===== config.mk =====
export PLATFORM = asap7
export DESIGN_NAME = somador_datapath
export DESIGN_NICKNAME = d
export VERILOG_FILES = /design/src/rtl/somador_datapath.sv
export SDC_FILE = /design/constraint.sdc
export NUM_CORES = 1
export LEC_CHECK = 0
export BUFFER_PORTS_ARGS = -buffer_cell BUFx3_ASAP7_75t_R
export CAP_MARGIN = 20
export CELL_PAD_IN_SITES_DETAIL_PLACEMENT = 0
export CELL_PAD_IN_SITES_GLOBAL_PLACEMENT = 1
export CORE_ASPECT_RATIO = 1.5
export CORE_MARGIN = 2
export CORE_UTILIZATION = 49
export CORNER = TC
export CTS_CLUSTER_SIZE = 40
export DETAILED_ROUTE_END_ITERATION = 7
export GPL_ROUTABILITY_DRIVEN = 0
export PLACE_DENSITY_LB_ADDON = 0.1
export SYNTH_ARGS = -nofsm -noshare
export SYNTH_HDL_FRONTEND = slang
export SYNTH_SLANG_ARGS = --single-unit

===== constraint.sdc =====
# times in ps, capacitances in fF
create_clock -name clk -period 550 [get_ports clk]
set_clock_uncertainty 5 [all_clocks]
set_input_delay 110 -clock clk [delete_from_list [all_inputs] [get_ports clk]]
set_output_delay 110 -clock clk [all_outputs]
set_load 0.5 [all_outputs]

===== src/rtl/somador_datapath.sv =====
// somador_datapath: arithmetic side of the summation engine.
// Captures input-RAM words, accumulates them in groups of GROUP terms,
// commits each group sum to the output RAM on the rising edge of wren,
// and keeps a four-entry result bank that the host can read at any time.
// Protocol slips (short groups, extra terms, incomplete frames) are
// recorded in a sticky seq_err flag rather than blocking the datapath.
module somador_datapath #(
    parameter int DATA_W = 8,
    parameter int SUM_W  = 11,
    parameter int ADDR_W = 5,
    parameter int GROUP  = 8
) (
    input  logic              clk,
    input  logic              reset,
    input  logic [ADDR_W-1:0] address,
    input  logic [DATA_W-1:0] mem_q,
    input  logic              load,
    input  logic              clear,
    input  logic              transf,
    input  logic              wren,
    input  logic              ready,
    input  logic [1:0]        rd_sel,
    output logic [SUM_W-1:0]  sum_data,
    output logic [1:0]        sum_addr,
    output logic              sum_we,
    output logic [SUM_W-1:0]  rd_data,
    output logic [SUM_W-1:0]  acc,
    output logic [3:0]        term_count,
    output logic              overflow,
    output logic              seq_err,
    output logic              frame_done
);

    localparam logic [3:0] GROUP_CNT = 4'(GROUP);
    localparam logic [3:0] TERM_MAX  = 4'hF;

    // ------------------------------------------------------------------
    // State
    // ------------------------------------------------------------------
    logic [SUM_W-1:0] operand_q,    operand_d;
    logic [SUM_W-1:0] acc_q,        acc_d;
    logic [3:0]       term_q,       term_d;
    logic             overflow_q,   overflow_d;
    logic             seq_err_q,    seq_err_d;
    logic             frame_done_q, frame_done_d;
    logic [SUM_W-1:0] sum_data_q,   sum_data_d;
    logic [1:0]       sum_addr_q,   sum_addr_d;
    logic             sum_we_q,     sum_we_d;
    logic             wren_dly_q;
    logic [3:0]       grp_written_q, grp_written_d;

    // Bank read-out bus, one slice per group entry
    logic [3:0][SUM_W-1:0] bank_w;

    // ------------------------------------------------------------------
    // Shared decode
    // ------------------------------------------------------------------
    logic [1:0]     grp;
    logic           write_edge;
    logic           group_full;
    logic           bank_full;
    logic [SUM_W:0] sum_full;
    logic           unused_addr_bits;

    // Group index lives in the two top address bits; the word index is not needed here
    assign grp              = address[ADDR_W-1 -: 2];
    assign unused_addr_bits = ^address[ADDR_W-3:0];

    // Only the first cycle of a wren pulse commits, however long wren stays high
    assign write_edge = wren & ~wren_dly_q;
    assign group_full = (term_q == GROUP_CNT);
    assign bank_full  = &grp_written_q;

    // One extra bit keeps the carry out of the accumulator visible
    assign sum_full = {1'b0, acc_q} + {1'b0, operand_q};

    // Operand register: plain capture, so a same-cycle transf sees the old value
    always_comb begin
        operand_d = operand_q;
        if (load) begin
            operand_d = SUM_W'(mem_q);
        end
    end

    // Accumulator, term counter and carry tracking; clear (active low) beats transf
    always_comb begin
        acc_d      = acc_q;
        term_d     = term_q;
        overflow_d = overflow_q;
        if (!clear) begin
            acc_d  = '0;
            term_d = '0;
        end else if (transf) begin
            acc_d = sum_full[SUM_W-1:0];
            if (sum_full[SUM_W]) begin
                overflow_d = 1'b1;
            end
            term_d = (term_q == TERM_MAX) ? TERM_MAX : term_q + 4'd1;
        end
    end

    // Output-RAM write port: capture the pre-update accumulator on a write edge
    always_comb begin
        sum_data_d = sum_data_q;
        sum_addr_d = sum_addr_q;
        sum_we_d   = 1'b0;
        if (write_edge) begin
            sum_data_d = acc_q;
            sum_addr_d = grp;
            sum_we_d   = 1'b1;
        end
    end

    // Sticky protocol error: extra term, short group, or incomplete frame at ready
    always_comb begin
        seq_err_d = seq_err_q;
        if (clear && transf && group_full) begin
            seq_err_d = 1'b1;
        end
        if (write_edge && !group_full) begin
            seq_err_d = 1'b1;
        end
        if (ready && !bank_full) begin
            seq_err_d = 1'b1;
        end
    end

    // Frame bookkeeping: ready closes a full frame, a group-0 write opens the next one
    always_comb begin
        grp_written_d = grp_written_q;
        frame_done_d  = frame_done_q;
        if (write_edge && (grp == 2'd0)) begin
            frame_done_d = 1'b0;
        end
        if (ready && bank_full) begin
            frame_done_d  = 1'b1;
            grp_written_d = '0;
        end
        if (write_edge) begin
            grp_written_d[grp] = 1'b1;
        end
    end

    // Register update for everything except the bank entries
    always_ff @(posedge clk) begin
        if (reset) begin
            operand_q     <= '0;
            acc_q         <= '0;
            term_q        <= '0;
            overflow_q    <= 1'b0;
            seq_err_q     <= 1'b0;
            frame_done_q  <= 1'b0;
            sum_data_q    <= '0;
            sum_addr_q    <= '0;
            sum_we_q      <= 1'b0;
            wren_dly_q    <= 1'b0;
            grp_written_q <= '0;
        end else begin
            operand_q     <= operand_d;
            acc_q         <= acc_d;
            term_q        <= term_d;
            overflow_q    <= overflow_d;
            seq_err_q     <= seq_err_d;
            frame_done_q  <= frame_done_d;
            sum_data_q    <= sum_data_d;
            sum_addr_q    <= sum_addr_d;
            sum_we_q      <= sum_we_d;
            wren_dly_q    <= wren;
            grp_written_q <= grp_written_d;
        end
    end

    // ------------------------------------------------------------------
    // Result bank: one register per group, written alongside sum_we
    // ------------------------------------------------------------------
    for (genvar gi = 0; gi < 4; gi++) begin : g_bank
        logic [SUM_W-1:0] entry_q;
        logic             entry_we;

        assign entry_we = write_edge && (grp == 2'(gi));

        // Entry holds its group sum until the group is rewritten or reset
        always_ff @(posedge clk) begin
            if (reset) begin
                entry_q <= '0;
            end else if (entry_we) begin
                entry_q <= acc_q;
            end
        end

        assign bank_w[gi] = entry_q;
    end

    // ------------------------------------------------------------------
    // Outputs
    // ------------------------------------------------------------------
    assign rd_data    = bank_w[rd_sel];
    assign sum_data   = sum_data_q;
    assign sum_addr   = sum_addr_q;
    assign sum_we     = sum_we_q;
    assign acc        = acc_q;
    assign term_count = term_q;
    assign overflow   = overflow_q;
    assign seq_err    = seq_err_q;
    assign frame_done = frame_done_q;

endmodule


===== asap7_excerpts/config.mk =====
# Excerpt of asap7/config.mk
# A value set with ?= is a default, which the design's own settings replace.
export DONT_USE_CELLS          = *x1p*_ASAP7* *xp*_ASAP7*
export DONT_USE_CELLS          += SDF* ICG*
export PLACE_DENSITY ?= 0.60
export MIN_ROUTING_LAYER       ?= M2
export MIN_CLK_ROUTING_LAYER   ?= M4
export MAX_ROUTING_LAYER       ?= M7

===== asap7_excerpts/tech.lef =====
# Excerpt of asap7/lef/asap7_tech_1x_201209.lef
LAYER M1
  TYPE ROUTING ;
  DIRECTION VERTICAL ;
  PITCH 0.036 ;
  WIDTH 0.018 ;
END M1
LAYER M2
  TYPE ROUTING ;
  DIRECTION HORIZONTAL ;
  WIDTH 0.018 ;
  PITCH 0.045 0.036 ;
END M2
LAYER M3
  TYPE ROUTING ;
  DIRECTION VERTICAL ;
  PITCH 0.036 ;
  WIDTH 0.018 ;
END M3
LAYER M4
  TYPE ROUTING ;
  DIRECTION HORIZONTAL ;
  PITCH 0.048 ;
  WIDTH 0.024 ;
END M4
LAYER M5
  TYPE ROUTING ;
  DIRECTION VERTICAL ;
  PITCH 0.048 ;
  WIDTH 0.024 ;
END M5
LAYER M6
  TYPE ROUTING ;
  DIRECTION HORIZONTAL ;
  PITCH 0.064 ;
  WIDTH 0.032 ;
END M6
LAYER M7
  TYPE ROUTING ;
  DIRECTION VERTICAL ;
  PITCH 0.064 ;
  WIDTH 0.032 ;
  TYPE ROUTING ;
  DIRECTION VERTICAL ;
END M7
# Excerpt of asap7/lef/asap7sc7p5t_28_R_1x_220121a.lef
SITE asap7sc7p5t
  CLASS CORE ;
  SIZE 0.054 BY 0.270 ;
END asap7sc7p5t

===== asap7_excerpts/setRC.tcl =====
# Excerpt of asap7/setRC.tcl
# kohm/um and fF/um, for estimates until the routed wires are extracted.
set_layer_rc -layer M2 -resistance 4.62311E-02 -capacitance 1.84542E-01
set_layer_rc -layer M3 -resistance 3.63251E-02 -capacitance 1.53955E-01
set_layer_rc -layer M4 -resistance 2.03083E-02 -capacitance 1.89434E-01
set_layer_rc -layer M5 -resistance 1.93005E-02 -capacitance 1.71593E-01
set_layer_rc -layer M6 -resistance 1.18619E-02 -capacitance 1.76146E-01
set_layer_rc -layer M7 -resistance 1.25311E-02 -capacitance 1.47030E-01
set_wire_rc -signal -resistance 3.23151E-02 -capacitance 1.73323E-01
set_wire_rc -clock -resistance 5.13971E-02 -capacitance 1.44549E-01

===== asap7_excerpts/cells.lib =====
/* Excerpt of the cell library that the flow read, with its values unchanged. It holds, for a
   selection of cell families, the type with the most total area after synthesis of the first run.
   Some cells of the worst setup path after synthesis of the first run are included. Some of that
   path's arcs have their delay table, with only the index points near the path's slews and loads.
   Where several tables fit an arc's edges, the slowest sets its delay; tables that set no delay on
   this path are left out. The other tables are samples, cut to their first index points. All files
   have the units and conditions of the first. Other cells, attributes and tables are omitted. */
/* asap7/lib/NLDM/asap7sc7p5t_AO_RVT_TT_nldm_211120.lib.gz */
library (asap7sc7p5t_AO_RVT_TT_nldm_211120) {
  delay_model : table_lookup;
  capacitive_load_unit (1,ff);
  leakage_power_unit : "1pW";
  time_unit : "1ps";
  voltage_unit : "1V";
  nom_temperature : 25;
  nom_voltage : 0.7;
  operating_conditions (PVT_0P7V_25C) {
    process : 1;
    temperature : 25;
    voltage : 0.7;
  }
  lu_table_template (delay_template_7x7_x1) {
    variable_1 : input_net_transition;
    variable_2 : total_output_net_capacitance;
  }
  cell (AO21x1_ASAP7_75t_R) {
    area : 0.08748;
    leakage_power () {
      value : 121.333;
    }
    pin (Y) {
      direction : output;
      function : "(A1 * A2) + (B)";
      max_capacitance : 46.08;
      timing () {
        related_pin : "B";
        timing_sense : positive_unate;
        timing_type : combinational;
        when : "(!A1 * A2)";
        cell_fall (delay_template_7x7_x1) {
          index_1 ("10, 20");
          index_2 ("0.72, 1.44, 2.88");
          values ( \
            "22.0584, 25.1099, 30.3734", \
            "24.6174, 27.6486, 32.9208" \
          );
        }
      }
    }
    pin (A1) {
      direction : input;
      capacitance : 0.556025;
    }
    pin (A2) {
      direction : input;
      capacitance : 0.57002;
    }
    pin (B) {
      direction : input;
      capacitance : 0.570737;
    }
  }
}
/* asap7/lib/NLDM/asap7sc7p5t_INVBUF_RVT_TT_nldm_220122.lib.gz */
library (asap7sc7p5t_INVBUF_RVT_TT_nldm_211120) {
  lu_table_template (delay_template_7x7_x1) {
    variable_1 : input_net_transition;
    variable_2 : total_output_net_capacitance;
  }
  cell (BUFx2_ASAP7_75t_R) {
    area : 0.0729;
    pin (Y) {
      direction : output;
      function : "A";
      max_capacitance : 92.16;
      timing () {
        related_pin : "A";
        timing_sense : positive_unate;
        timing_type : combinational;
        cell_rise (delay_template_7x7_x1) {
          index_1 ("5, 10, 20, 40");
          index_2 ("5.76, 11.52, 23.04");
          values ( \
            "26.5415, 38.1179, 60.9729", \
            "28.3809, 39.8884, 62.7182", \
            "31.5351, 43.0399, 65.9169", \
            "37.1229, 48.6769, 71.4952" \
          );
        }
      }
    }
    pin (A) {
      direction : input;
      capacitance : 0.534279;
    }
  }
  cell (INVx1_ASAP7_75t_R) {
    area : 0.04374;
    leakage_power () {
      value : 51.1588;
    }
    pin (Y) {
      direction : output;
      function : "!A";
      max_capacitance : 46.08;
    }
    pin (A) {
      direction : input;
      capacitance : 0.619928;
    }
  }
}
/* asap7/lib/NLDM/asap7sc7p5t_OA_RVT_TT_nldm_211120.lib.gz */
library (asap7sc7p5t_OA_RVT_TT_nldm_211120) {
  lu_table_template (delay_template_7x7_x1) {
    variable_1 : input_net_transition;
    variable_2 : total_output_net_capacitance;
  }
  power_lut_template (power_template_7x7_x1) {
    variable_1 : input_transition_time;
    variable_2 : total_output_net_capacitance;
  }
  cell (OA211x2_ASAP7_75t_R) {
    area : 0.11664;
    leakage_power () {
      value : 158.446;
    }
    pin (Y) {
      direction : output;
      function : "(A1 * B * C) + (A2 * B * C)";
      max_capacitance : 92.16;
      timing () {
        related_pin : "B";
        timing_sense : positive_unate;
        timing_type : combinational;
        when : "(A1 * A2 * C)";
        cell_fall (delay_template_7x7_x1) {
          index_1 ("10, 20");
          index_2 ("1.44, 2.88, 5.76");
          values ( \
            "36.8354, 40.8781, 47.2683", \
            "40.1358, 44.159, 50.5925" \
          );
        }
      }
      internal_power () {
        related_pin : "C";
        when : "(!A1 * A2 * B)";
        rise_power (power_template_7x7_x1) {
          index_1 ("5, 10, 20");
          index_2 ("1.44, 2.88, 5.76");
          values ( \
            "0.182451, 0.188444, 0.196101", \
            "0.18054, 0.186668, 0.194851", \
            "0.179179, 0.184837, 0.192528" \
          );
        }
      }
    }
    pin (A1) {
      direction : input;
      capacitance : 0.488092;
    }
    pin (A2) {
      direction : input;
      capacitance : 0.516908;
    }
    pin (B) {
      direction : input;
      capacitance : 0.393812;
    }
    pin (C) {
      direction : input;
      capacitance : 0.404454;
    }
  }
}
/* asap7/lib/NLDM/asap7sc7p5t_SEQ_RVT_TT_nldm_220123.lib */
library (asap7sc7p5t_SEQ_RVT_TT_nldm_220123) {
  power_lut_template (passive_power_template_7x1) {
    variable_1 : input_transition_time;
  }
  cell (DFFHQNx1_ASAP7_75t_R) {
    area : 0.2916;
    leakage_power () {
      value : 229.737;
    }
    pin (QN) {
      direction : output;
      function : "IQN";
      max_capacitance : 46.08;
    }
    pin (CLK) {
      direction : input;
      capacitance : 0.474736;
      internal_power () {
        when : "(!D * !QN)";
        fall_power (passive_power_template_7x1) {
          index_1 ("5, 10");
          values ( \
            "0.573837, 0.570405" \
          );
        }
      }
    }
    pin (D) {
      direction : input;
      capacitance : 0.558822;
    }
    ff (IQN,IQNN) {
      clocked_on : "CLK";
      next_state : "!D";
    }
  }
}
/* asap7/lib/NLDM/asap7sc7p5t_SIMPLE_RVT_TT_nldm_211120.lib.gz */
library (asap7sc7p5t_SIMPLE_RVT_TT_nldm_211120) {
  lu_table_template (delay_template_7x7_x1) {
    variable_1 : input_net_transition;
    variable_2 : total_output_net_capacitance;
  }
  cell (NAND2x1_ASAP7_75t_R) {
    area : 0.08748;
    leakage_power () {
      value : 91.2355;
    }
    pin (Y) {
      direction : output;
      function : "(!A) + (!B)";
      max_capacitance : 46.08;
      timing () {
        related_pin : "B";
        timing_sense : negative_unate;
        timing_type : combinational;
        cell_fall (delay_template_7x7_x1) {
          index_1 ("40, 80");
          index_2 ("0.72, 1.44");
          values ( \
            "12.9037, 16.8992", \
            "15.9811, 21.3879" \
          );
        }
      }
    }
    pin (A) {
      direction : input;
      capacitance : 0.990183;
    }
    pin (B) {
      direction : input;
      capacitance : 0.990331;
    }
  }
}

; ---- Yosys cells after proc, flatten, opt, wreduce, memory -nomap -nowiden
; Cells that the tools add are included.
[op_classes]
add_sub_neg = 2
mul = 0
div = 0
order_cmp = 3
n_eq_ne = 5
shift = 0
muxes = 13
bitwise_logic = 4
reduce_logical = 18
[op_table]
columns = op, count
row1 = $bmux 11 s2, 1
row2 = $add 11x8->12, 1
row3 = $mux 4, 3
row4 = $mux 11, 1
row5 = $logic_and 1x1->1, 10
row6 = $eq 4x4->1 const B, 2
row7 = $mux 1, 7
row8 = $lt 2x3->1 const B, 2
row9 = $add 4x1->4 const B, 1
row10 = $eq 2x2->1 const B, 2
row11 = $or 4x4->4, 1
row12 = $reduce_and 4->1, 1
row13 = $reduce_and 3->1, 1
row14 = $reduce_bool 3->1, 1
row15 = $demux 1 s2, 1
row16 = $eq 2x1->1 const B, 1
row17 = $ge 2x1->1 const B, 1
row18 = $logic_not 1->1, 2
row19 = $logic_not 2->1, 1
row20 = $not 1->1, 2
row21 = $reduce_bool 2->1, 1
row22 = $reduce_or 2->1, 1
row23 = $and 1x1->1, 1
[word_totals]
ff_bits = 89
latch_bits = 0
mem_bits_rw = 0
rom_bits = 0
inputBits = 22
output_inout_bits = 43
memories = 0

; ---- Logic depth before layout (Yosys ltp)
; Gate-level depths: netlist of the first run.
[logic_depth]
ltp_word = 6
ltp_mapped = 9
ltp_nobuf = 8

; ---- Worst setup path after synthesis of the first run
; No wires, ideal clock.
[synth_path]
kind = input-to-output
startpoint = in rd_sel[1]
endpoint = out rd_data[2]
arrival_ps = 247.1
required_time_ps = 435.0
path_slack_ps = 187.9
path_stages = 5
path_cell_list = BUFx2 > BUFx2 > NAND2x1 > OA211x2 > AO21x1
[synth_between]
elab_chain_len = 2
[synth_lines]
columns = item, line_no
row1 = start: declaration, 22  ; input logic [1:0] rd_sel,
row2 = $bmux 11 s2, 197  ; assign rd_data = bank_w[rd_sel];
row3 = $mux 11 (implied by the code), 197
row4 = end: declaration, 26  ; output logic [SUM_W-1:0] rd_data,
; Every way passes these cells. The select of a mux whose other input is x is not followed.

; ---- Worst setup path after layout of the first run
[layout_path]
startpoint = in rd_sel[1]
endpoint = out rd_data[8]
; Same word-level chain as after synthesis.

; ---- The excerpt's cells in the synthesized netlist of the first run
[synth_cells_by_type]
columns = lib_cell, count, total_area_um2
row1 = DFFHQNx1, 89, 25.952
row2 = OA211x2, 79, 9.215
row3 = NAND2x1, 82, 7.173
row4 = INVx1, 65, 2.843
row5 = AO21x1, 32, 2.799
row6 = BUFx2, 32, 2.333
row7 = types not in the excerpt (28), 115, 12.583
row8 = total, 494, 62.898

; ---- Slew, load and delay along the worst setup path after synthesis of the first run
; No wires, ideal clock.
[synth_path_start]
kind = input-to-output
input_arrival_ps = 110.0
[synth_arcs]
columns = lib_cell, pins, edges, in_slew_ps, fanout, output_load_fF, arc_delay_ps, t_out_ps
row1 = BUFx2, A -> Y, rise -> rise, 0.0, 8, 6.09, 25.4, 135.4
row2 = BUFx2, A -> Y, rise -> rise, 30.3, 10, 9.97, 42.9, 178.2
row3 = NAND2x1, B -> Y, rise -> fall, 47.3, 1, 0.39, 11.5, 189.7
row4 = OA211x2, B -> Y, fall -> fall, 13.6, 1, 0.57, 35.6, 225.3
row5 = AO21x1, B -> Y, fall -> fall, 12.6, 1, 0.50, 21.8, 247.1
[synth_capture]
arrival_ps = 247.1
required_time_ps = 435.0
path_slack_ps = 187.9

==> summary.txt, run 1 <==
Status
  – Outcome: finished, final reports clean

Synthesis
  – Post-synth design cell area: 62.9 µm²
  – Post-synth net total: 517
  – Mapped Cells: between 400 and 500
  – Largest area contributor in the netlist: DFFHQNx1
  – Syn. warnings: 1
  – Yosys reg bits: 89
  – Commonest cells in the netlist: 89 x DFFHQNx1, 82 x NAND2x1, 79 x OA211x2
  – Ys flop type: DFFHQNx1
  – Top-count cell post-synth: DFFHQNx1
  – Synthesized area per cell: 0.127 µm²
  – Ranking of synthesized cells by area: DFFHQNx1 41%, OA211x2 15%, NAND2x1 11%, INVx1 4.5%, AO21x1 4.5%
  – Register area share after synthesis: between 40% and 50%
  – Post-synth top area share: 41.3%
  – Distinct cells, synth: 34
  – Async SR Flop Fraction: 0%

Clock tree
  – Post-CTS Resized: 0
  – CTS Buf Count: 9
  – Sink Count: a little under 90
  – Worst-Skew Late Latency: 64 ps
  – Reg clk slew, reported paths: 27 ps
  – CTS root buf: BUFx4
  – Hold buffers post-CTS: 0
  – H-tree depth: 3
  – CTS tree: built
  – Setup bufs post-CTS: 0
  – Buffer depth of the longest clock path: 2

Placed design
  – Hpwl dp: 894 µm
  – Place WS: 160 ps
  – Port Buf Inserts: 61

Global routing
  – GR Util All Layers: 6.26%
  – Vias in the first global route: 3840
  – Largest net degree at the start of global routing: 60
  – Grt ovf: 0
  – First-pass GRT wire length: 1.95 mm

STA
  – Final Setup Violations: 0
  – Unrepaired setup endpoints after global routing: no
  – Slew of the pin with the lowest slew margin: roughly 220 ps
  – Setup TNS Final: 0 ps
  – Fin. max-slew vios: 0
  – Final WS setup: 157 ps
  – Max Fclk: about 2500 MHz
  – Relative slew slack: 32.0%
  – Final min period: ~390 ps
  – Period utilization: 71.5%
  – Fin. Hold Viols: 0

Routing
  – Drt wl/cell: 1.94 µm
  – Post-route DRC violation count: 0
  – Antenna Nets Post-Route: 0
  – DR iter-0 viols: 116
  – Final wirelength: 1.23 mm
  – First-pass iteration count of the detailed router: 3
  – Vias/cell: 6.67
  – Vias: 4234

Hold path
  – WHS Endpoint: term_count[3]$_SDFFE_PP0P_
  – Worst hold start: term_count[3]$_SDFFE_PP0P_
  – WHS Path Cells: 1
  – Worst Hold Class: flop to flop

Critical path
  – CP endpoint kind: output pin
  – Critical Path RT: 435 ps
  – FF-to-FF End: acc[9]$_SDFFE_PP0P_
  – FF-to-FF path depth: 8
  – CP startpoint kind: input port
  – Kind of critical path: input port to output pin
  – R2R Path Start: acc[1]$_SDFFE_PP0P_
  – Critical Path AT: 278 ps
  – Internal reg-to-reg setup slack: 187 ps
  – Crit-path max FO: 44

Floorplan
  – Number of core rows: 50
  – Total core area: 124 µm²
  – Die Area: 237 µm²
  – Starting Density: 50.8%
  – Die height: 17.9 µm
  – Boundary Pins: 65
  – Die width: 13.3 µm

Flow run
  – Max-Cap Viols: 0

Power
  – PwrDens: 5550 nW/µm²
  – Leak Pwr: around 64 nW
  – Worst VDD drop: approximately 1.9 mV

Final layout
  – Nets@finish: between 500 and 600
  – Layout cell share with drive strength beyond 1: about 37%
  – Layout fillers: 728
  – Inserted Diodes: 0
  – Synth-to-Final Area Change: 11.8%
## layout make-up
| type | instances | area, µm² | area share (%) |
|---|---|---|---|
| multi-input combinational | 301 | 31.1 | 44.2 |
| clock buffer | 12 | 1.55 | 2.20 |
| inverter | 66 | 2.90 | 4.13 |
| timing repair buffer | 63 | 5.51 | 7.84 |
| clock inverter | 4 | 0.394 | 0.560 |
| sequential | 89 | 26.0 | 36.9 |
| tap | 100 | 2.92 | 4.15 |
## kinds of logic after synthesis
| family | share of synthesized area, % |
|---|---|
| compound gates | 26.3 |
| simple gates | 20.4 |
| buf+inv | 9.34 |
| flops | 41.3 |
| xor+xnor | 1.53 |
| fa+ha+maj | 1.16 |
## worst max-delay path: stages
cell and delay [ps]:
BUFx3 60, NAND2x1 16, OA211x2 39, AO21x1 24
BUFx3 18
## stage by stage
| step | instances | total power (W) | area (µm²) | utilization [%] | hold WS [ps] |
|---|---|---|---|---|---|
| CTS | 635 | 0.000392 | 70.3 | 56.7 | 52.7 |
| global placement | 619 | 0.000272 | 68.4 | 55.2 | 51.9 |
| detailed placement | 619 | 0.000272 | 68.4 | 55.2 | 53.2 |
| finish | 635 | 0.000390 | 70.3 | 56.7 | 52.6 |
| global route | 635 | 0.000401 | 70.3 | 56.7 | 50.8 |
| floorplan | 494 | 0.000259 | 62.9 | - | 49.4 |
## registers in the layout, indices dropped and copies added (netlist names), 2 cells and up
signal,cells
g_bank.entry_q,44
acc,11
sum_data,11
operand_q,8
grp_written_q,4
term_count,4
sum_addr,2
## how the worst max path moves through the flow
stage	startpoint	to	slack, ps
global route	rd_sel[1]	rd_data[7]	144
detailed placement	rd_sel[1]	rd_data[7]	160
global placement	rd_sel[1]	rd_data[7]	159
finish	rd_sel[1]	rd_data[8]	157
floorplan	rd_sel[1]	rd_data[2]	188
CTS	rd_sel[1]	rd_data[7]	159
## per-layer routing
layer / global-route usage, % / wire length [µm] / share of wire (%) / vias up
M1: - / - / - / 1730
M2: 13.4 / 490 / 40 / 2299
M3: 12.8 / 611 / 50 / 165
M4: 2.25 / 90 / 7.3 / 40
M5: 1.93 / 37 / 3.0 / 0
M6: 0 / 0 / 0 / 0
M7: 0 / 0 / 0 / -
## placed cells by master (no fill, tap or decap), types with 2 or more instances in the layout
cell,n
AND3x1,14
BUFx4,9
OA211x2,79
INVx5,2
AND2x2,6
OR2x2,6
XNOR2x2,2
AOI211x1,5
OA21x2,10
AND4x1,3
AO21x1,32
INVx1,65
NAND2x1,82
MAJx2,4
NOR2x1,19
OR3x1,12
XOR2x2,4
BUFx3,63
AOI21x1,4
DFFHQNx1,89
OAI21x1,7
## where the power goes
part           internal [W]  switching (W)  total [W]  leakage (nW)
combinational     0.0000290      0.0000253  0.0000543          41.8
clock             0.0000570      0.0000697   0.000127          2.48
sequential         0.000201     0.00000783   0.000209          19.8
total              0.000287       0.000103   0.000390          64.1
(Power assumes the default switching activity.)
==> run 2: changes to the inputs <==
--- a/config.mk
+++ b/config.mk
@@ -5,13 +5,14 @@
 export SDC_FILE = /design/constraint.sdc
 export NUM_CORES = 1
 export LEC_CHECK = 0
+export ABC_AREA = 1
 export BUFFER_PORTS_ARGS = -buffer_cell BUFx3_ASAP7_75t_R
 export CAP_MARGIN = 20
 export CELL_PAD_IN_SITES_DETAIL_PLACEMENT = 0
 export CELL_PAD_IN_SITES_GLOBAL_PLACEMENT = 1
 export CORE_ASPECT_RATIO = 1.5
 export CORE_MARGIN = 2
-export CORE_UTILIZATION = 49
+export CORE_UTILIZATION = 41
 export CORNER = TC
 export CTS_CLUSTER_SIZE = 40
 export DETAILED_ROUTE_END_ITERATION = 7
==> constraint.sdc (replaced) <==
# times in ps, capacitances in fF
create_clock -name clk -period 350 [get_ports clk]
set_clock_uncertainty 5 [all_clocks]
set_input_delay 70 -clock clk [delete_from_list [all_inputs] [get_ports clk]]
set_output_delay 70 -clock clk [all_outputs]
set_load 0.5 [all_outputs]
==> run 2 against run 1 <==
Against the previous run:
- area after synthesis decreased by 2.6%
- via count decreased by 1.4%
- combinational power increased by 86%
- setup slack got worse by 91 ps
- clock-buffer cell count increased by 1
- non-clock buffer count increased by 9
- global-route usage decreased by 0.45 points
- clock power increased by 60%
==> summary.txt, run 2 <==
STA
  – Relative slew slack: 72.4% (was 32.0%)
  – Max Fclk: 3520 MHz
  – Unrepaired setup endpoints after global routing: no (unchanged)
  – Final min period: 284 ps
  – Fin. Hold Viols: 0 (unchanged)
  – Worst hold slack: 15.5 ps (was 52.6 ps)
  – Setup TNS Final: 0 ps (unchanged)
  – Final Setup Violations: 0 (unchanged)
  – Slew of the pin with the lowest slew margin: 88.4 ps (was 218 ps)
  – Fin. max-slew vios: 0 (unchanged)
  – Period utilization: approximately four fifths

Clock tree
  – Setup bufs post-CTS: 0 (unchanged)
  – Hold buffers post-CTS: 0 (unchanged)
  – CTS root buf: BUFx4 (unchanged)
  – Post-CTS Resized: 0 (unchanged)
  – H-tree depth: 3 (unchanged)
  – CTS tree: built (unchanged)
  – Buffer depth of the longest clock path: 2 (unchanged)
  – Reg clk slew, reported paths: 27 ps (about the same)
  – Worst-Skew Late Latency: 65 ps (was 64 ps)
  – CTS Buf Count: 9 (unchanged)
  – Sink Count: 89 (unchanged)

Critical path
  – Worst path max stage delay: 34 ps (was 60 ps)
  – Kind of critical path: input port to output pin (unchanged)
  – Slowest stage cell, crit path: BUFx3 (unchanged)
  – Critical Path AT: 209 ps (was 278 ps)
  – Crit-path max FO: 22 (was 44)
  – FF-to-FF path depth: 7 (was 8)
  – Most used cell, CP: BUFx3 (unchanged)
  – WP buf/inv: 3 (was 2)
  – CP Cell Sequence: BUFx3 > BUFx3 > AO21x1 > AO21x1 > NAND2x1 > BUFx3 (was BUFx3 > NAND2x1 > OA211x2 > AO21x1 > BUFx3)
  – Critical Path End: rd_data[6] (was rd_data[8])
  – Crit. Startpoint: rd_sel[0] (was rd_sel[1])
  – CP endpoint kind: output pin (unchanged)
  – Internal reg-to-reg setup slack: 75 ps (was 187 ps)
  – WP depth: 6 (was 5)
  – R2R Path Start: acc[0]$_SDFFE_PP0P_ (was acc[1]$_SDFFE_PP0P_)
  – FF-to-FF End: acc[9]$_SDFFE_PP0P_ (unchanged)
  – Critical Path RT: 275 ps (was 435 ps)
  – CP startpoint kind: input port (unchanged)
  – Critical path's top delay family: buffers and inverters (unchanged)

Power
  – Leak Pwr: 64.2 nW (was 64.1 nW)
  – Tot Pwr: 0.000630 W (was 0.000390 W)
  – Worst VDD drop: 2.86 mV (was 1.88 mV)
  – PwrDens: 8920 nW/µm² (was 5550 nW/µm²)

Routing
  – Antenna Nets Post-Route: 0 (unchanged)
  – First-pass iteration count of the detailed router: 3 (unchanged)
  – Vias/cell: 6.48 (was 6.67)
  – Post-route DRC violation count: 0 (unchanged)
  – Final wirelength: 1.26 mm (was 1.23 mm)
  – Vias: 4174 (was 4234)
  – Routed length on M2: 477 µm (was 490 µm)
  – M3 routed WL: 645 µm (was 611 µm)
  – Drt wl/cell: 1.95 µm (was 1.94 µm)
  – Routed wl M4: 87 µm (was 90 µm)
  – DR iter-0 viols: 52 (was 116)

Synthesis
  – Top-count cell post-synth: DFFHQNx1 (unchanged)
  – Async SR Flop Fraction: 0% (unchanged)
  – Post-synth design cell area: 61.3 µm² (was 62.9 µm²)
  – Post-synth top area share: 42.4% (was 41.3%)
  – Largest area contributor in the netlist: DFFHQNx1 (unchanged)
  – Yosys reg bits: 89 (unchanged)
  – Ys flop type: DFFHQNx1 (unchanged)
  – Ranking of synthesized cells by area: DFFHQNx1 42%, NAND2x1 10%, OA211x2 9.3%, AO21x1 7.7%, OA21x2 7.5% (was DFFHQNx1 41%, OA211x2 15%, NAND2x1 11%, INVx1 4.5%, AO21x1 4.5%)
  – Commonest cells in the netlist: 89 x DFFHQNx1, 73 x NAND2x1, 54 x AO21x1 (was 89 x DFFHQNx1, 82 x NAND2x1, 79 x OA211x2)
  – Mapped Cells: 476 (was 494)
  – Synthesized area per cell: 0.129 µm² (was 0.127 µm²)
  – Distinct cells, synth: 29 (was 34)
  – Syn. warnings: 1 (unchanged)
  – Register area share after synthesis: 42.4% (was 41.3%)
  – Post-synth net total: 499 (was 517)

Floorplan
  – Die height: 19.0 µm (was 17.9 µm)
  – Starting Density: 42.5% (was 50.8%)
  – Number of core rows: 54 (was 50)
  – Total core area: 144 µm² (was 124 µm²)
  – Die width: 14.0 µm (was 13.3 µm)
  – Die Area: 265 µm² (was 237 µm²)
  – Boundary Pins: 65 (unchanged)

Final layout
  – Nets@finish: 554 (was 553)
  – Top reg by flops: g_bank.entry_q (unchanged)
  – Final instance area: 70.6 µm² (was 70.3 µm²)
  – Inserted Diodes: 0 (unchanged)
  – Max reg flops: 44 (unchanged)
  – Commonest non-fill, non-tap cell in the layout: DFFHQNx1 (unchanged)
  – Layout cell share with drive strength beyond 1: 39.6% (was 37.0%)
  – Commonest cells after routing, fill and taps aside: 89 x DFFHQNx1, 73 x NAND2x1, 70 x BUFx3 (was 89 x DFFHQNx1, 82 x NAND2x1, 79 x OA211x2)
  – Layout fillers: 797 (was 728)
  – Layout Cells excl Fill: 644 (was 635)
  – Synth-to-Final Area Change: 15.3% (was 11.8%)

Global routing
  – GR Util All Layers: 5.81% (was 6.26%)
  – Vias in the first global route: 4069 (was 3840)
  – Largest net degree at the start of global routing: 69 (was 60)
  – Grt ovf: 0 (unchanged)
  – First-pass GRT wire length: 2.03 mm (was 1.95 mm)

Status
  – Outcome: finished, final reports clean (unchanged)

Hold path
  – Worst Hold Class: input port to flop (was flop to flop)

Placed design
  – Port Buf Inserts: 61 (unchanged)
  – Area after DPL: 68.7 µm² (was 68.4 µm²)
  – Cell Count Post-Placement: 628 (was 619)
  – Hpwl dp: 889 µm (was 894 µm)

Flow run
  – Max-Cap Viols: 0 (unchanged)
-- run 2: per-layer routing --
| metal | track usage [%] | up-vias | share of wire [%] |
|---|---|---|---|
| M4 | 1.95 | 49 | 6.9 |
| M3 | 12.2 | 174 | 51 |
| M1 | - | 1684 | - |
| M5 | 1.91 | 0 | 3.7 |
| M2 | 12.0 | 2267 | 38 |
| M7 | 0 | - | 0 |
| M6 | 0 | 0 | 0 |
-- run 2: final cells by class --
| class | instances | area [µm²] | area share [%] |
|---|---|---|---|
| Multi-Input combinational cell | 301 | 30.5 | 43.2 |
| Sequential cell | 89 | 26.0 | 36.7 |
| Timing Repair Buffer | 72 | 6.42 | 9.08 |
| Tap cell | 108 | 3.15 | 4.46 |
| Inverter | 58 | 2.67 | 3.78 |
| Clock buffer | 13 | 1.75 | 2.48 |
| Clock inverter | 3 | 0.219 | 0.310 |
-- run 2: worst min-delay path by stage --
stage,cells after the start,from,endpoint,slack [ps]
after floorplan,1,overflow$_SDFFE_PP0P_,overflow$_SDFFE_PP0P_,47
after global placement,1,overflow$_SDFFE_PP0P_,overflow$_SDFFE_PP0P_,49
after detailed placement,1,overflow$_SDFFE_PP0P_,overflow$_SDFFE_PP0P_,51
after CTS,2,wren,sum_we$_SDFF_PP0_,14
after global routing,2,wren,sum_we$_SDFF_PP0_,12
final,2,wren,sum_we$_SDFF_PP0_,16
-- run 2: worst reg2reg max path, stage by stage, from the launching register on --
cell and delay, ps:
DFFHQNx1 63, NOR2x1 23, FAx1 36, NOR2x1 24, OAI21x1 24, OAI21x1 27, NAND3x1 32, AND3x2 32
-- run 2: cells by family (layout without fill, tap and decap cells) --
logic type | Yosys count | in the layout | share of synthesized area [%]
AOI/OAI and AO/OA | 170 | 170 | 28.7
xor gates and xnor gates | 11 | 11 | 3.00
adders and majority gates | 1 | 1 | 0.333
buffers and inverters | 86 | 146 | 7.90
DFF | 89 | 89 | 42.4
and+or+nand+nor | 119 | 119 | 17.7
-- run 2: metrics by stage --
| stage | utilization [%] | setup slack (ps) |
|---|---|---|
| 3_5_place_dp | 47.7 | 61.1 |
| 3_3_place_gp | 47.7 | 61.5 |
| 4_1_cts | 49.0 | 62.5 |
| 5_1_grt | 49.0 | 58.4 |
| 6_report | 49.0 | 65.6 |
| 2_1_floorplan | - | 77.2 |
-- run 2: where the power goes --
group	switching (W)	total (W)	internal, W
logic	0.0000467	0.000101	0.0000539
clock network	0.000105	0.000203	0.0000981
registers	0.00000982	0.000327	0.000317
==> run 3: changes to the inputs <==
==> constraint.sdc (replaced) <==
# times in ps, capacitances in fF
create_clock -name clk -period 240 [get_ports clk]
set_clock_uncertainty 5 [all_clocks]
set_input_delay 48 -clock clk [delete_from_list [all_inputs] [get_ports clk]]
set_output_delay 48 -clock clk [all_outputs]
set_load 0.5 [all_outputs]
==> run 3 against run 2 <==
Against the previous run:
- the run now ends with setup timing unresolved
- cell count up 13%
- utilization up 5.8 points
- sequential power up 45%
- cell area up 12%
- critical path depth up 2
- global-route usage up 0.33 points
- worst hold slack worse by 12 ps
- die area unchanged
- clock-buffer cell count up 2
- total power up 57%
- largest power group unchanged
- highest routed layer unchanged
==> summary.txt, run 3 (same netlist as run 2, synthesis figures left out) <==
Routing
  – Antenna Nets Post-Route: 0 (unchanged)
  – Post-route DRC violation count: 0 (unchanged)
  – First-pass iteration count of the detailed router: 3 (unchanged)
  – Vias: 4561 (was 4174)
  – Final wirelength: 1.34 mm (was 1.26 mm)
  – Vias/cell: 6.28 (was 6.48)
  – DR iter-0 viols: 108 (was 52)
  – Drt wl/cell: 1.84 µm (was 1.95 µm)

Final layout
  – Layout Cells excl Fill: 726 (was 644)
  – Final Core Density: 54.9% (was 49.0%)
  – Commonest non-fill, non-tap cell in the layout: BUFx3 (was DFFHQNx1)
  – Nets@finish: 636 (was 554)
  – Inserted Diodes: 0 (unchanged)
  – Layout cell share with drive strength beyond 1: 48.7% (was 39.6%)
  – Top reg by flops: g_bank.entry_q (unchanged)
  – Synth-to-Final Area Change: 29.0% (was 15.3%)
  – Commonest cells after routing, fill and taps aside: 129 x BUFx3, 89 x DFFHQNx1, 73 x NAND2x1 (was 89 x DFFHQNx1, 73 x NAND2x1, 70 x BUFx3)
  – Max reg flops: 44 (unchanged)
  – Final instance area: 79.1 µm² (was 70.6 µm²)

Critical path
  – Slowest stage cell, crit path: DFFHQNx1 (was BUFx3)
  – Critical Path AT: 305 ps (was 209 ps)
  – Crit. Startpoint: acc[0]$_SDFFE_PP0P_ (was rd_sel[0])
  – Critical path's top delay family: simple AND/OR/NAND/NOR gates (was buffers and inverters)
  – Kind of critical path: flop to flop (was input port to output pin)
  – Internal reg-to-reg setup slack: -17 ps (was 75 ps)
  – CP Cell Sequence: NOR2x1 > FAx1 > NOR2x1 > OAI21x1 > OAI21x1 > BUFx3 > AO21x1 > AND3x1 (was BUFx3 > BUFx3 > AO21x1 > AO21x1 > NAND2x1 > BUFx3)
  – CP endpoint kind: flop (was output pin)
  – Critical Path RT: 288 ps (was 275 ps)
  – Crit-path max FO: 3 (was 22)
  – Worst path max stage delay: 60 ps (was 34 ps)
  – WP buf/inv: 1 (was 3)
  – CP startpoint kind: flop (was input port)
  – R2R Path Start: acc[0]$_SDFFE_PP0P_ (unchanged)

STA
  – Final min period: 257 ps
  – Relative slew slack: 79.5% (was 72.4%)
  – Fin. max-slew vios: 0 (unchanged)
  – Final Setup Violations: 21 (was 0)
  – Slew of the pin with the lowest slew margin: 65.6 ps (was 88.4 ps)
  – Final WS setup: -16.9 ps (was 65.6 ps)
  – Fin. Hold Viols: 0 (unchanged)
  – Worst hold slack: 3.65 ps (was 15.5 ps)
  – Unrepaired setup endpoints after global routing: yes (was no)
  – Period utilization: 107%
  – Max Fclk: around 3900 MHz

Clock tree
  – CTS Buf Count: 9 (unchanged)
  – Sink Count: 89 (unchanged)
  – Buffer depth of the longest clock path: 2 (unchanged)
  – CTS tree: built (unchanged)
  – Reg clk slew, reported paths: 28 ps (was 27 ps)
  – Worst-Skew Late Latency: 66 ps (was 65 ps)
  – CTS root buf: BUFx4 (unchanged)
  – H-tree depth: 3 (unchanged)

Hold path
  – Worst hold start: mem_q[2] (was wren)
  – Worst Hold Class: input port to flop (unchanged)

Status
  – Failing checks: setup timing
  – Outcome: complete, but fails checks (was finished, final reports clean)

Flow run
  – Max-Cap Viols: 0 (unchanged)

Floorplan
  – Number of core rows: 54 (unchanged)
  – Starting Density: 42.5% (unchanged)
  – Die height: 19.0 µm (unchanged)
  – Total core area: 144 µm² (unchanged)
  – Boundary Pins: 65 (unchanged)
  – Die width: 14.0 µm (unchanged)
  – Die Area: 265 µm² (unchanged)

Power
  – Leak Pwr: 80.5 nW (was 64.2 nW)
  – Worst VDD drop: 4.08 mV (was 2.86 mV)
  – PwrDens: 12500 nW/µm² (was 8920 nW/µm²)

Placed design
  – Port Buf Inserts: 61 (unchanged)
  – Area after DPL: 71.9 µm² (was 68.7 µm²)
  – Place WS: -21.7 ps (was 61.1 ps)
  – Cell Count Post-Placement: 660 (was 628)
  – Hpwl dp: 939 µm (was 889 µm)

Global routing
  – GR Util All Layers: 6.15% (was 5.81%)
  – Largest net degree at the start of global routing: 50 (was 69)
  – First-pass GRT wire length: 2.13 mm (was 2.03 mm)
  – Vias in the first global route: 4343 (was 4069)
  – Grt ovf: 0 (unchanged)
run 3: layout make-up:
cell class / count / area (µm²)
multi-input combinational: 301 / 30.5
clock inverter: 1 / 0.102
inverter: 58 / 2.87
tap: 108 / 3.15
clock buffer: 15 / 2.16
sequential: 89 / 26.0
fill: 832 / 65.0
timing repair buffer: 154 / 14.3
run 3: what timing repair did:
| item | CTS | global route |
|---|---|---|
| hold buffers | 9 | 0 |
| setup buffers | 27 | 14 |
| setup endpoints to repair | 29 | 29 |
| pin swaps | 21 | 11 |
| endpoints found under the hold margin | 15 | 0 |
| resized for setup | 19 | 6 |
run 3: power by group:
part           leakage, nW  internal [W]  switching [W]  total [W]
clock                 3.04      0.000175       0.000155   0.000330
sequential            19.8      0.000462      0.0000130   0.000475
combinational         57.6      0.000104      0.0000771   0.000181
run 3: final timing paths:
check / to / cells after the start
worst min register to register: overflow$_SDFFE_PP0P_ / 1
worst min-delay path: operand_q[2]$_SDFFE_PP0P_ / 2
worst max register to register: acc[8]$_SDFFE_PP0P_ / 8
worst max-delay path: acc[8]$_SDFFE_PP0P_ / 8
run 3: layer usage:
metal | part of all wire, % | vias up | track usage (%) | wire length [µm]
M1 | - | 1848 | - | -
M2 | 38 | 2479 | 12.5 | 507
M3 | 52 | 189 | 13.3 | 698
M4 | 6.5 | 45 | 1.92 | 87
M5 | 3.1 | 0 | 1.95 | 42
M6 | 0 | 0 | 0 | 0
M7 | 0 | - | 0 | 0
run 3: metrics by stage:
stage          power, W  TNS (ps)
6_report       0.000986      -236
5_1_grt         0.00101      -460
4_1_cts        0.000986      -273
3_5_place_dp   0.000658     -89.8
3_3_place_gp   0.000658     -77.1
2_1_floorplan  0.000605     -63.1
